[src/rtl/range_counter.sv]
// Candidate-index generator: walks [start_value, end_value] by a runtime stride and
// presents each index over valid/ready. Define RANGE_COUNTER_STATS_EN to add the issued-beat counter.
module range_counter #(
  parameter int WIDTH  = 32,
  parameter int SWIDTH = 8    // must not exceed WIDTH
) (
  input  logic              CLK,
  input  logic              reset_n,
  input  logic              load,
  input  logic [WIDTH-1:0]  start_value,
  input  logic [WIDTH-1:0]  end_value,
  input  logic [SWIDTH-1:0] stride,
  input  logic              enable,
  input  logic              step,
  input  logic              abort,
  input  logic              count_ready,
  output logic [WIDTH-1:0]  count,
  output logic              count_valid,
  output logic              running,
  output logic              done,
  output logic              range_err
`ifdef RANGE_COUNTER_STATS_EN
  ,
  output logic [WIDTH-1:0]  issued
`endif
);

  typedef enum logic [2:0] {
    S_IDLE,
    S_ARMED,
    S_STEP,
    S_RUN,
    S_DONE
  } state_e;

  state_e              state_q, state_d;
  logic [WIDTH-1:0]    count_q, count_d;
  logic [WIDTH-1:0]    end_q, end_d;
  logic [SWIDTH-1:0]   stride_q, stride_d;
  logic                range_err_q, range_err_d;
  logic                count_valid_q, count_valid_d;
  logic                running_q, running_d;
  logic                done_q, done_d;

  logic                handshake;
  logic                load_ok;
  logic                last;
  logic [WIDTH:0]      remain;
  logic [WIDTH:0]      stride_ext;

  assign handshake  = count_valid_q & count_ready;
  assign load_ok    = load & (state_q inside {S_IDLE, S_ARMED, S_DONE});

  // One bit of headroom so the end-of-range test never wraps at the top of the index space.
  assign stride_ext = {{(WIDTH + 1 - SWIDTH){1'b0}}, stride_q};
  assign remain     = {1'b0, end_q} - {1'b0, count_q};
  assign last       = (remain < stride_ext);

  always_comb begin
    // NOTE: every signal gets a default first so no path through this block can infer a latch.
    state_d     = state_q;
    count_d     = count_q;
    end_d       = end_q;
    stride_d    = stride_q;
    range_err_d = range_err_q;

    if (abort) begin
      state_d     = S_IDLE;
      count_d     = '0;
      range_err_d = 1'b0;
    end else if (load_ok) begin
      count_d = start_value;
      if (start_value <= end_value) begin
        end_d       = end_value;
        stride_d    = (stride == '0) ? SWIDTH'(1) : stride;
        range_err_d = 1'b0;
        state_d     = S_ARMED;
      end else begin
        range_err_d = 1'b1;
        state_d     = S_DONE;
      end
    end else begin
      case (state_q)
        S_ARMED: begin
          if (enable) begin
            state_d = S_RUN;
          end else if (step) begin
            state_d = S_STEP;
          end
        end
        S_STEP: begin
          if (handshake) begin
            if (last) begin
              state_d = S_DONE;
            end else begin
              count_d = count_q + stride_ext[WIDTH-1:0];
              state_d = S_ARMED;
            end
          end
        end
        S_RUN: begin
          // Without a handshake the beat is held, whatever enable does.
          if (handshake) begin
            if (last) begin
              state_d = S_DONE;
            end else begin
              count_d = count_q + stride_ext[WIDTH-1:0];
              state_d = enable ? S_RUN : S_ARMED;
            end
          end
        end
        default: begin
        end
      endcase
    end

    count_valid_d = (state_d == S_STEP) || (state_d == S_RUN);
    running_d     = (state_d == S_RUN);
    done_d        = (state_d == S_DONE);
  end

  always_ff @(posedge CLK or negedge reset_n) begin
    if (!reset_n) begin
      state_q       <= S_IDLE;
      count_q       <= '0;
      end_q         <= '0;
      stride_q      <= SWIDTH'(1);
      range_err_q   <= 1'b0;
      count_valid_q <= 1'b0;
      running_q     <= 1'b0;
      done_q        <= 1'b0;
    end else begin
      // NOTE: non-blocking assignments so every register samples the pre-edge values.
      state_q       <= state_d;
      count_q       <= count_d;
      end_q         <= end_d;
      stride_q      <= stride_d;
      range_err_q   <= range_err_d;
      count_valid_q <= count_valid_d;
      running_q     <= running_d;
      done_q        <= done_d;
    end
  end

  assign count       = count_q;
  assign count_valid = count_valid_q;
  assign running     = running_q;
  assign done        = done_q;
  assign range_err   = range_err_q;

`ifdef RANGE_COUNTER_STATS_EN
  logic [WIDTH-1:0] issued_q, issued_d;
  logic             beat;
  logic             stats_clear;

  // An aborted cycle drops its beat; load is never accepted while a beat is presented.
  assign beat        = handshake & ~abort;
  assign stats_clear = abort | load_ok;

  always_comb begin
    issued_d = issued_q;
    if (stats_clear) begin
      issued_d = '0;
    end else if (beat && (issued_q != '1)) begin
      issued_d = issued_q + WIDTH'(1);
    end
  end

  always_ff @(posedge CLK or negedge reset_n) begin
    if (!reset_n) begin
      issued_q <= '0;
    end else begin
      issued_q <= issued_d;
    end
  end

  assign issued = issued_q;
`endif

  // A presented candidate is always inside the range and holds until it is taken.
  a_in_range: assert property (@(posedge CLK) disable iff (!reset_n)
    count_valid_q |-> (count_q <= end_q));
  a_hold: assert property (@(posedge CLK) disable iff (!reset_n)
    (count_valid_q && !count_ready && !abort) |=> (count_valid_q && $stable(count_q)));

endmodule

[config.mk]
export PLATFORM = ihp-sg13g2
export DESIGN_NAME = range_counter
export DESIGN_NICKNAME = d
export VERILOG_FILES = /design/src/rtl/range_counter.sv
export SDC_FILE = /design/constraint.sdc
export NUM_CORES = 1
export LEC_CHECK = 0
export ABC_AREA = 1
export BUFFER_PORTS_ARGS = -buffer_cell sg13g2_buf_2
export CAP_MARGIN = 20
export CELL_PAD_IN_SITES_DETAIL_PLACEMENT = 1
export CELL_PAD_IN_SITES_GLOBAL_PLACEMENT = 1
export CORE_AREA = 17 17 175 178
export CTS_CLUSTER_DIAMETER = 60
export DETAILED_ROUTE_END_ITERATION = 10
export DIE_AREA = 0 0 192 195
export PLACE_DENSITY = 0.89
export SLEW_MARGIN = 0
export SYNTH_ARGS = -nofsm -noshare
export SYNTH_HDL_FRONTEND = slang
export SYNTH_SLANG_ARGS = --single-unit
export TNS_END_PERCENT = 50
[constraint.sdc]
create_clock -name CLK -period 7.36 [get_ports CLK]
set_clock_uncertainty 0.2 [all_clocks]
set_input_delay 1.104 -clock CLK [delete_from_list [all_inputs] [get_ports CLK]]
set_output_delay 1.104 -clock CLK [all_outputs]
set_load 0.01 [all_outputs]
---- After elaboration in Yosys (flattened, before gate mapping) ----
Cells that the tools add are included.
word-level totals
  register bits after elaboration ......... 79
  output and inout port bits .............. 36
operators by class
  bitwise gates (word level) .............. 3
  equal/unequal tests ..................... 8
  order comparisons ....................... 2
  reduce and logical (&&, ||, !) cells .... 10
  muxes and demuxes ....................... 20
  add/subtract/negate cells ............... 2
operator list
  operator            count
  $mux 32             5
  $lt 33x8->1         1
  $sub 32x32->33      1
  $add 32x8->32       1
  $le 32x32->1        1
  $mux 3              9
  $eq 3x2->1 const B  4
  $pmux 3 s3          1
  $reduce_bool 3->1   3
  $logic_not 8->1     1
  $mux 8              1
  $eq 3x3->1 const B  2
  $reduce_and 3->1    2
  $eq 3x1->1 const B  1
  $logic_not 3->1     1
  $mux 1              3
  $ne 3x3->1 const B  1
  $and 1x1->1         2
  $mux 2              1
  $reduce_bool 2->1   1
  $reduce_or 2->1     1
  $logic_or 1x1->1    1
  $not 1->1           1

---- Depth between registers and ports, before layout ----
Gate-level depths: netlist (run 1).
  word-level depth ........................ 9
  depth in mapped cells ................... 37
  gate-level depth less buffers ........... 36

---- Worst setup path before layout (run 1) ----
Ideal clock, no wire load.
  path type ............................... input to register
  start ................................... input port end_value[7]
  end ..................................... register end_q[25]
  slack ................................... 4.370 ns
  stages .................................. 21
  setup time .............................. 0.130 ns
  arrival ................................. 2.660 ns
  required time ........................... 7.030 ns
  buffers on the path ..................... 3
  cell sequence ........................... inv_1 -> nand2_1 -> o21ai_1 -> nor4_1 -> nand3_1 -> nor4_1 -> o21ai_1 -> nand3_1 -> a21oi_1 -> o21ai_1 -> nand2_1 -> nand2_1 -> nand2_1 -> nand3_1 -> o21ai_1 -> nand2_1 -> nor2_1 -> buf_1 -> buf_1 -> buf_1 -> o21ai_1
between the ends
  longest elaborated chain between the ends .. 2
RTL lines
  what                        line  source
  start, declared             11    input logic [WIDTH-1:0] end_value,
  $le 32x32->1                73    if (start_value <= end_value) begin
  $reduce_and 3->1 (no line)  n/a
  end signal, assigned        136   end_q <= end_d;
  end, declared               38    logic [WIDTH-1:0] end_q, end_d;
Every way passes these cells.
A chain may end at the register's enable or synchronous reset.

---- Final worst setup path (run 1) ----
  start ................................... register count_q[0] (netlist: count[0])
  end ..................................... register count_q[24] (netlist: count[24])
between the ends
  longest elaborated chain between the ends .. 6
RTL lines
  what                                                    line  source
  start, declared                                         37    logic [WIDTH-1:0] count_q, count_d;
  start signal, assigned                                  135   count_q <= count_d;
  branches (longest 6 deep; another with $sub 32x32->33)  n/a
Several ways; the timed one is not identified. The select of a mux whose other input is x is not followed.

==> results.txt, run 1 <==
The data required time of the worst path is 7.34 ns. The path category of the worst min-delay check is reg -> reg. The maximum fanout count along the critical path is 8. The tool flagged a number of max-cap violations equal to 0. The number of buffers inserted for hold repair after clock tree synthesis is 0. STA classifies the critical path endpoint as a flip-flop. The Metal3 global-route usage is 16.8%.

In this run the post-CTS setup repair buffer count came out at 0. The flop and latch count out of synthesis came out at 79. Summed over its instances, the top area cell type makes up 33.5% of the synthesized netlist area. The sum of routed wire length over all layers is 28.8 mm. The worst-case clock buffer depth is 2. The kind of critical path is reg -> reg. Clock tree synthesis inserted a total of 17 buffers. The cell that appears most often on the critical path is sg13g2_nand2_1. The worst setup path is launched from a flip-flop.

The worst-case hold slack came out at 0.107 ns. The row count is 42. The biggest cell delay along the critical path came out at 0.25 ns. The largest area contributor in the synthesized netlist is sg13g2_dfrbpq_1. The repair_antennas step left the layout with diodes totalling 0. The transition at the pin with the smallest max-transition slack is 0.353 ns.

Clock-pin slew was measured on the worst setup and hold paths at 0.03 ns. The mean post-synth cell area is 11.2 sq um. The ratio of final minimum period to clock period is 52.0%. Dividing the detail-routed via count by the number of cells gives 5.74. For this configuration, the core starts out at a cell density of 46.2%. The via total after detailed routing came out at 6,762. For this run, the post-layout net count is 1,259.

The total negative slack is 0 ns. The number of placed I/O pins came out at 115. The wire-length estimate of the detail-placed layout is 23.9 mm. The tree is rooted in a sg13g2_buf_8. The H-tree depth reported by CTS came out at 4.

The number of warnings reported in the yosys synthesis log is 1. The number of global-route vias before repair came out at 7,174. The violation count after the first detailed-routing iteration came out at 295. The cell area power density came out at 138 nW/um^2.

The final estimated routing congestion in global placement came out at 0.527. Setup repair after global routing left no endpoint under its margin. The fraction of the yosys area taken by sequential cells came out at 33.5%. The well-tap cell count is 0.

The maximum achievable frequency came out at 261 MHz. The total area inside the core boundary comes to 25,000 sq um. The cell area that synthesis handed to floorplanning was 11,500 sq um. The final reports fail on max-fanout violations.

The worst endpoint data arrival time came out at 3.81 ns. The count of final hold-check violations came to 0. The die extent in x came out at 192 microns.

The Metal2 track demand over resource in global routing is 25.6%. The count of pins over their slew limit was 0. The leakage component of the power came out at 650 nW. In this run the tool buffered the top-level ports with 114 buffer cells. The instance count of the mapped netlist came out at 1,031. The total global routing overflow came out at 0. The pin count of the biggest net entering global routing came out at 17.

The initial antenna violation count is 0. The area overhead of the layout relative to synthesis came out at 16.1%. The worst ir drop on vdd came out at 3.01 mV. The floorplan step set the die height to 195 microns. The average wire per cell in the routed design came out at 24.4 microns. The layout has 1,983 filler cells. TritonCTS built the clock tree.

The remaining design rule violation count is 0. The largest individual stage delay along the critical path comes from the cell sg13g2_dfrbpq_1. Sorting the synthesized cells by area gives the leading types as sg13g2_dfrbpq_1, sg13g2_nand2_1, sg13g2_inv_1. Metal2 is the most crowded layer. The total global routing track utilization came out at 10.4%. The flow ran to the end, but the final reports show violations. The Metal4 capacity usage during global routing came out at 0.0929%. Of the cells placed in the final design, the portion with a size suffix greater than 1 is 12.6%. Clock latency on the worst-skew pair, taken at its later pin, is 0.31 ns. The number of different library cells used by synthesis comes to 33. The total of cells resized after clock tree synthesis came out at 0. The post-route minimum period came out at 3.83 ns.

The die covers 37,400 sq um. The number of max-fanout violations in the final report is 1. Setup violations remaining at the end of the flow were counted as 0.

Synthesis produced a netlist with a net count of 1,110. The tightest slew margin relative to the limit came out at 85.9%. The global-route wire length before repair is 45.8 mm.

The sink count of the clock tree is 79. For this run, the detailed router's first-pass iteration total came to 4. The remaining number of nets flagged by the antenna check after routing is 0.
==> cell usage after synthesis, drive strengths merged <==
library cell and instances:
a21oi 54, nand3 59, a221oi 4, nand2b 18
nor3 17, a21o 3, and3 1, and4 1
xor2 7, nand3b 5, buf 27, nand4 7
o21ai 101, nor2 134, nor4 9, xnor2 20
nand2 248, mux2 2, and2 7, nor2b 27
inv 177, dfrbpq 79, a22oi 24
==> cell families (layout without fill, tap and decap cells) <==
kind of cell              after synthesis  count (layout)  synth area share [%]
xor gates and xnor gates               27              27                  3.40
buffers and inverters                 204             352                  10.5
muxes                                   2               2                 0.314
AOI/OAI and AO/OA                     186             186                  15.3
and+or+nand+nor                       533             533                  37.0
DFF                                    79              79                  33.5
==> worst paths after layout <==
| check | start | end | slack (ns) | cells past startpoint |
|---|---|---|---|---|
| min | range_err$_DFFE_PN0P_ | range_err$_DFFE_PN0P_ | 0.11 | 2 |
| min in group asynchronous | reset_n | end_q[4]$_DFFE_PN0P_ | 0.82 | 1 |
| max reg2reg | count[0]$_DFFE_PN0P_ | count[24]$_DFFE_PN0P_ | 3.53 | 36 |
| max in group asynchronous | reset_n | end_q[21]$_DFFE_PN0P_ | 4.78 | 6 |
| min reg2reg | range_err$_DFFE_PN0P_ | range_err$_DFFE_PN0P_ | 0.11 | 2 |
| max | count[0]$_DFFE_PN0P_ | count[24]$_DFFE_PN0P_ | 3.53 | 36 |
==> power by group <==
| part | internal, mW | switching, mW | total [mW] |
|---|---|---|---|
| registers | 0.708 | 0.0512 | 0.759 |
| logic | 0.243 | 0.374 | 0.618 |
| clock network | 0.326 | 0.145 | 0.472 |
| total | 1.28 | 0.570 | 1.85 |
==> layout by cell type (no fill, tap or decap), types with 24 or more instances in the layout <==
cell type        Yosys  final
sg13g2_a21oi_1      53     53
sg13g2_a22oi_1      24     24
sg13g2_buf_1        21     43
sg13g2_buf_2         3    114
sg13g2_dfrbpq_1     79     79
sg13g2_inv_1       175    176
sg13g2_nand2_1     242    242
sg13g2_nand3_1      59     59
sg13g2_nor2_1      130    130
sg13g2_nor2b_1      26     26
sg13g2_o21ai_1     101    101
==> critical path, delay by kind of cell, from the launching register on <==
| family | cells | cell delay, ns |
|---|---|---|
| AND/OR/NAND/NOR | 30 | 2.28 |
| AO/OA/AOI/OAI | 2 | 0.23 |
| flip-flops | 1 | 0.25 |
| buffers and inverters | 3 | 0.61 |
| XOR/XNOR | 1 | 0.11 |
==> state kept, by name, indices dropped and copies added, names as in the netlist <==
name / count
count: 32
end_q: 32
stride_q: 8
state_q: 3
count_valid: 1
done: 1
range_err: 1
running: 1
==> through the flow <==
stage / setup WS [ns] / instances / util, % / area [sq um] / total power, mW
floorplan: 4.37 / 1031 / - / 11500 / 1.21
global placement: 3.48 / 1161 / 50.6 / 12600 / 1.35
detailed placement: 3.34 / 1161 / 50.6 / 12600 / 1.37
CTS: 3.54 / 1179 / 53.6 / 13400 / 1.85
global route: 3.06 / 1179 / 53.6 / 13400 / 1.97
finish: 3.53 / 1179 / 53.6 / 13400 / 1.85
==> per-layer routing <==
| layer | part of all wire (%) | vias to the layer above | wire [microns] |
|---|---|---|---|
| Metal3 | 44 | 89 | 12700 |
| Metal4 | 1.7 | 0 | 499 |
| Metal5 | 0 | - | 0 |
| Metal2 | 54 | 3048 | 15600 |
| Metal1 | - | 3625 | - |
==> cell type report <==
type                       instances  area, sq um  area share [%]
multi-input combinational        748         6460            48.2
clock inverter                     1         5.44          0.0406
inverter                         177          967            7.22
clock buffer                      17          749            5.59
timing repair buffer             157         1350            10.0
sequential                        79         3870            28.9
Note: power is estimated with default switching activity, not from simulation.
==> run 2: changes to the inputs <==
CORE_AREA = 17 17 191 194   (was 17 17 175 178)
DIE_AREA = 0 0 208 211   (was 0 0 192 195)
PLACE_DENSITY = 0.79   (was 0.89)
clock period = 3.1 ns   (was 7.36 ns; I/O delays follow)
==> results.txt, run 2 (synthesized netlist as in run 1, its figures left out) <==
The row count was 46 (was 42). The type of destination of the critical path is a flip-flop (unchanged). The startpoint class of the critical path is a flip-flop (unchanged). The floorplan die area was 43,900 sq um (was 37,400 sq um).

The clock slew at the register clock pins of the worst setup and hold paths came to 0.03 ns (about the same). The TritonCTS clock tree is built (unchanged). The worst-case clock buffer depth is 2 (unchanged).

The final cell area excluding filler cells came out at 14,700 sq um (was 13,400 sq um). The die extent in x is 208 microns (was 192 microns). Setup repair after global routing missed its margin: yes (was no). The worst-case setup slack after placement is -0.298 ns (was 3.34 ns).

The sink count of the clock tree is 79 (unchanged). The initial core utilization was 38.3% (was 46.2%). The utilization after layout is 48.7% (was 53.6%).

The post-route minimum period came out at 3.25 ns (was 3.83 ns). The number of endpoints failing setup at the final stage came to 11 (was 0). The number of port buffers is 114 (unchanged). The number of buffers inserted for hold repair after clock tree synthesis came out at 0 (unchanged). The total global routing overflow is 0 (unchanged).

The final estimated routing congestion in global placement came out at 0.532 (was 0.527). The share of cells above drive strength 1 is 19.3% (was 12.6%). The first-pass iteration count of the detailed router came out at 4 (unchanged). The half-perimeter wire length after placement is 25.4 mm (was 23.9 mm).

The ratio of routed vias to standard cells was 5.70 (was 5.74). The core footprint came out at 30,100 sq um (was 25,000 sq um). The initial antenna violation count came to 0 (unchanged).

The cell area power density is 319 nW/um^2 (was 138 nW/um^2). The remaining design rule violation count is 0 (unchanged). The final worst setup slack was -0.149 ns (was 3.53 ns). The count of final hold-check violations came out at 0 (unchanged). The number of global-route vias before repair came to 7,421 (was 7,174). The biggest cell delay along the critical path came out at 0.20 ns (was 0.25 ns). Failing checks: max-fanout violations, negative setup slack (was max-fanout violations).

The global-route wire length before repair is 47.8 mm (was 45.8 mm). The worst endpoint data arrival time came out at 3.23 ns (was 3.81 ns). The number of nets in the final layout came out at 1,347 (was 1,259). The area of placed instances is 13,100 sq um (was 12,600 sq um). The diode insertion count for antenna repair is 0 (unchanged). The total global routing track utilization is 9.31% (was 10.4%). The sum of routed wire length over all layers was 31.7 mm (was 28.8 mm). The H-tree depth reported by CTS came out at 4 (unchanged). The well-tap cell count came out at 0 (unchanged). The layout filler cell count came out at 2,338 (was 1,983).

The cell with the largest stage delay on the worst path is sg13g2_dfrbpq_2 (was sg13g2_dfrbpq_1). The data required time of the worst path is 3.09 ns (was 7.34 ns). The pin count of the biggest net entering global routing came out at 17 (unchanged). The maximum fanout count along the critical path came to 4 (was 8). Most used cells in the layout excluding fill and tap cells: sg13g2_nand2_1, sg13g2_inv_1, sg13g2_buf_2, sg13g2_nor2_1, sg13g2_o21ai_1 (was sg13g2_nand2_1, sg13g2_inv_1, sg13g2_nor2_1, sg13g2_buf_2, sg13g2_o21ai_1). The worst ir drop on vdd came to 10.2 mV (was 3.01 mV). The via total after detailed routing is 7,226 (was 6,762). The count of pins over their slew limit came to 0 (unchanged). The kind of critical path is reg -> reg (unchanged).

The violation count after the first detailed-routing iteration came to 361 (was 295). The remaining number of nets flagged by the antenna check after routing is 0 (unchanged). The number of placed I/O pins is 115 (unchanged). The leakage component of the power came to 900 nW (was 650 nW).

The maximum achievable frequency is 308 MHz (was 261 MHz). The tightest slew margin relative to the limit came out at 87.3% (was 85.9%). The area overhead of the layout relative to synthesis came out at 27.2% (was 16.1%).

The most frequent standard cell in the layout excluding fill and tap cells is sg13g2_nand2_1 (unchanged). The number of clock buffers inserted by TritonCTS came to 17 (unchanged). The vertical die dimension came out at 211 microns (was 195 microns). The transition at the pin with the smallest max-transition slack came out at 0.319 ns (was 0.353 ns). The total negative slack came to -1.14 ns (was 0 ns). The average wire per cell in the routed design came out at 25.0 microns (was 24.4 microns). The path category of the worst min-delay check was reg -> reg (unchanged). The clock latency reported for the late side of the worst-skew pair came out at 0.31 ns (about the same).

The cell chosen for the clock root is sg13g2_buf_8 (unchanged). Status: complete, but fails checks (unchanged). The number of max-cap violations came out at 0 (unchanged).

The ratio of final minimum period to clock period is 105% (was 52.0%). The number of max-fanout violations in the final report came out at 1 (unchanged).
-- run 2: changes by cell type in the layout (fill, tap and decap cells not counted), sizes merged --
cell	delta
buf	+88
-- run 2: worst max-delay path: cells and delay by family, from the launching register on --
kind | cells | cell delay (ns)
and+or+nand+nor | 24 | 2.03
AOI/OAI and AO/OA | 3 | 0.35
DFF | 1 | 0.20
xor gates and xnor gates | 1 | 0.17
buffers and inverters | 2 | 0.16
-- run 2: timing repair --
item,in CTS,in global routing
setup buffers,15,29
hold endpoints to repair,0,0
pin swaps,7,35
resized for setup,10,82
setup endpoints to repair,33,62
-- run 2: final timing paths --
check	start	end	slack (ns)	depth (start not counted)
setup reg to reg	stride_q[1]$_DFFE_PN0P_	count[31]$_DFFE_PN0P_	-0.15	30
min in group asynchronous	reset_n	stride_q[4]$_DFFE_PN0P_	0.16	1
setup / recovery	stride_q[1]$_DFFE_PN0P_	count[31]$_DFFE_PN0P_	-0.15	30
max in group asynchronous	reset_n	count[20]$_DFFE_PN0P_	1.79	4
hold / removal	end_q[27]$_DFFE_PN0P_	end_q[27]$_DFFE_PN0P_	0.12	2
hold reg to reg	end_q[27]$_DFFE_PN0P_	end_q[27]$_DFFE_PN0P_	0.12	2
-- run 2: power by group --
| part | internal, mW | switching [mW] |
|---|---|---|
| Clock | 0.774 | 0.359 |
| Combinational | 0.737 | 1.01 |
| Sequential | 1.68 | 0.124 |
| Total | 3.19 | 1.49 |
-- run 2: stage by stage --
stage               power (mW)  hold slack (ns)  std cells
floorplan                 2.87           0.0893       1031
global placement          3.28           0.0973       1203
detailed placement        3.33            0.108       1205
CTS                       4.52            0.100       1238
global route              4.96           0.0983       1267
finish                    4.68            0.120       1267
-- run 2: metal layers --
| metal | routed length [microns] | global-route usage (%) | vias up |
|---|---|---|---|
| Metal4 | 535 | 0 | 0 |
| Metal2 | 17300 | 22.7 | 3336 |
| Metal1 | - | - | 3798 |
| Metal3 | 13800 | 15.2 | 92 |
| Metal5 | 0 | 0 | - |
-- run 2: layout make-up --
type,instances,area (sq um),area share [%]
multi-input combinational,748,6700,45.6
sequential,79,3870,26.4
timing repair buffer,245,2380,16.2
inverter,177,974,6.64
clock buffer,17,749,5.10
clock inverter,1,5.44,0.0371
==> run 3: changes to the inputs <==
PLACE_DENSITY = 0.89   (was 0.79)
==> results.txt, run 3 (synthesized netlist as in run 1, its figures left out) <==
The diode insertion count for antenna repair came out at 0 (unchanged). The row count is 46 (unchanged). The number of buffers inserted for hold repair after clock tree synthesis was 0 (unchanged).

The startpoint of the most critical setup path is stride_q[1]$_DFFE_PN0P_ (unchanged). The floorplan die area is 43,900 sq um (unchanged). The final worst setup slack is -0.313 ns (was -0.149 ns). The clock slew at the register clock pins of the worst setup and hold paths came out at 0.03 ns (about the same).

The number of port buffers is 114 (unchanged). The vertical die dimension is 211 microns (unchanged). The number of placed I/O pins came out at 115 (unchanged). By instance count, the cell type seen most on the critical path is sg13g2_nand3_1. The worst endpoint data arrival time is 3.40 ns (was 3.23 ns). The first-pass iteration count of the detailed router is 6 (was 4).

The kind of critical path was reg -> reg (unchanged). The initial core utilization is 38.3% (unchanged). The cell with the largest stage delay on the worst path is sg13g2_dfrbpq_2 (unchanged).

The type of destination of the critical path was a flip-flop (unchanged). The largest delay contributor family on the critical path is simple AND/OR/NAND/NOR gates (unchanged). The slack of the worst reg-to-reg path came out at -0.31 ns (was -0.15 ns). The most frequent standard cell in the layout excluding fill and tap cells is sg13g2_nand2_1 (unchanged). The well-tap cell count is 0 (unchanged).

The worst path buffer plus inverter count came out at 3 (was 2). The post-route minimum period is 3.41 ns (was 3.25 ns). The remaining number of nets flagged by the antenna check after routing is 0 (unchanged). The via total after detailed routing is 7,782 (was 7,226).

The worst ir drop on vdd is 15.8 mV (was 10.2 mV). The initial antenna violation count came out at 0 (unchanged). The global-route wire length before repair came out at 54.1 mm (was 47.8 mm). The core footprint was 30,100 sq um (unchanged).

The cell chosen for the clock root was sg13g2_buf_8 (unchanged). The die extent in x came out at 208 microns (unchanged). The critical path depth is 27 (was 30). The number of endpoints failing setup at the final stage is 38 (was 11). The layout filler cell count is 2,366 (was 2,338). The ratio of routed vias to standard cells came out at 5.98 (was 5.70). The worst-case clock buffer depth is 2 (unchanged). The number of global-route vias before repair is 8,076 (was 7,421). The cell area power density came out at 329 nW/um^2 (was 319 nW/um^2). The utilization after layout is 48.7% (about the same). The total power consumption of the routed design is 4.82 mW (was 4.68 mW). The H-tree depth reported by CTS came out at 4 (unchanged). The transition at the pin with the smallest max-transition slack came out at 0.453 ns (was 0.319 ns).

The tightest slew margin relative to the limit came out at 81.9% (was 87.3%). The maximum achievable frequency came out at 293 MHz (was 308 MHz). Status: complete, but fails checks (unchanged). Most used cells in the layout excluding fill and tap cells: sg13g2_nand2_1, sg13g2_inv_1, sg13g2_buf_1, sg13g2_nor2_1, sg13g2_buf_2 (was sg13g2_nand2_1, sg13g2_inv_1, sg13g2_buf_2, sg13g2_nor2_1, sg13g2_o21ai_1). The maximum fanout count along the critical path is 3 (was 4).

The clock latency reported for the late side of the worst-skew pair came out at 0.30 ns (was 0.31 ns). The data required time of the worst path was 3.09 ns (about the same). Setup repair after global routing missed its margin: yes (unchanged). The startpoint class of the critical path is a flip-flop (unchanged).

The final cell area excluding filler cells is 14,700 sq um (about the same). The startpoint of the lowest-slack register-to-register path is stride_q[1]$_DFFE_PN0P_ (unchanged). The average wire per cell in the routed design came to 27.7 microns (was 25.0 microns). The remaining design rule violation count is 0 (unchanged). The ratio of final minimum period to clock period came out at 110% (was 105%). The area of placed instances is 13,000 sq um (was 13,100 sq um). The number of max-fanout violations in the final report came out at 1 (unchanged).

The total global routing track utilization came to 10.7% (was 9.31%). The path category of the worst min-delay check was reg -> reg (unchanged). The number of nets in the final layout came to 1,382 (was 1,347). The area overhead of the layout relative to synthesis is 27.1% (was 27.2%).

The count of pins over their slew limit came out at 0 (unchanged). The worst reg2reg path depth came out at 27 (was 30). Failing checks: max-fanout violations, negative setup slack (unchanged).

The total negative slack was -7.45 ns (was -1.14 ns). The TritonCTS clock tree is built (unchanged). The count of final hold-check violations is 0 (unchanged). The half-perimeter wire length after placement is 25.7 mm (was 25.4 mm).

The endpoint of the worst-slack reg-to-reg timing path is count[30]$_DFFE_PN0P_ (was count[31]$_DFFE_PN0P_). The final estimated routing congestion in global placement came out at 0.512 (was 0.532). The share of cells above drive strength 1 is 16.8% (was 19.3%). The worst-case hold slack is 0.105 ns (was 0.120 ns). The sum of routed wire length over all layers came to 36.0 mm (was 31.7 mm).

The worst setup path endpoint is count[30]$_DFFE_PN0P_ (was count[31]$_DFFE_PN0P_). The violation count after the first detailed-routing iteration came out at 492 (was 361). The sink count of the clock tree is 79 (unchanged). The pin count of the biggest net entering global routing came out at 17 (unchanged).

The number of clock buffers inserted by TritonCTS came out at 17 (unchanged). The total global routing overflow is 0 (unchanged). The number of max-cap violations is 0 (unchanged).

The leakage component of the power is 883 nW (was 900 nW). The biggest cell delay along the critical path was 0.21 ns (was 0.20 ns).
-- run 3: cell types whose count changed in the layout (fill, tap and decap cells not counted), sizes merged --
cell and change:
buf +35
-- run 3: worst min path at each step --
stage                               start                    end  cells past startpoint
finish              range_err$_DFFE_PN0P_  range_err$_DFFE_PN0P_                      2
global route                end_value[24]  end_q[24]$_DFFE_PN0P_                      3
CTS                 range_err$_DFFE_PN0P_  range_err$_DFFE_PN0P_                      2
detailed placement  range_err$_DFFE_PN0P_  range_err$_DFFE_PN0P_                      2
global placement    range_err$_DFFE_PN0P_  range_err$_DFFE_PN0P_                      2
floorplan            end_q[2]$_DFFE_PN0P_   end_q[2]$_DFFE_PN0P_                      2
-- run 3: repair_timing --
item / CTS / global route
cloned: 0 / 0
pin swaps: 4 / 35
resized for setup: 14 / 45
endpoints found under the setup margin: 33 / 51
setup buffers: 78 / 31
-- run 3: tightest hold or removal path: stages, from the launching register on --
cell	delay, ns
sg13g2_dfrbpq_1	0.18
sg13g2_inv_1	0.03
sg13g2_o21ai_1	0.06
-- run 3: stage by stage --
| stage | std cells | setup WS [ns] |
|---|---|---|
| floorplan | 1031 | 0.148 |
| CTS | 1291 | -0.0242 |
| global placement | 1195 | 0.0502 |
| global route | 1302 | -0.595 |
| finish | 1302 | -0.313 |
| detailed placement | 1195 | -0.143 |
-- run 3: power breakdown --
| group | switching, mW | internal, mW |
|---|---|---|
| sequential | 0.130 | 1.68 |
| combinational | 1.13 | 0.744 |
| clock | 0.358 | 0.774 |
-- run 3: routing by layer --
metal / global-route usage [%] / routed length [microns]
Metal5: 0 / 66
Metal3: 16.1 / 14700
Metal2: 26.6 / 18700
Metal4: 0.967 / 2510
-- run 3: area by class of cell --
type | count | area [sq um] | area share [%]
sequential | 79 | 3880 | 26.4
inverter | 177 | 971 | 6.62
clock inverter | 1 | 5.44 | 0.0371
multi-input combinational | 748 | 6620 | 45.2
clock buffer | 17 | 749 | 5.11
timing repair buffer | 280 | 2440 | 16.7
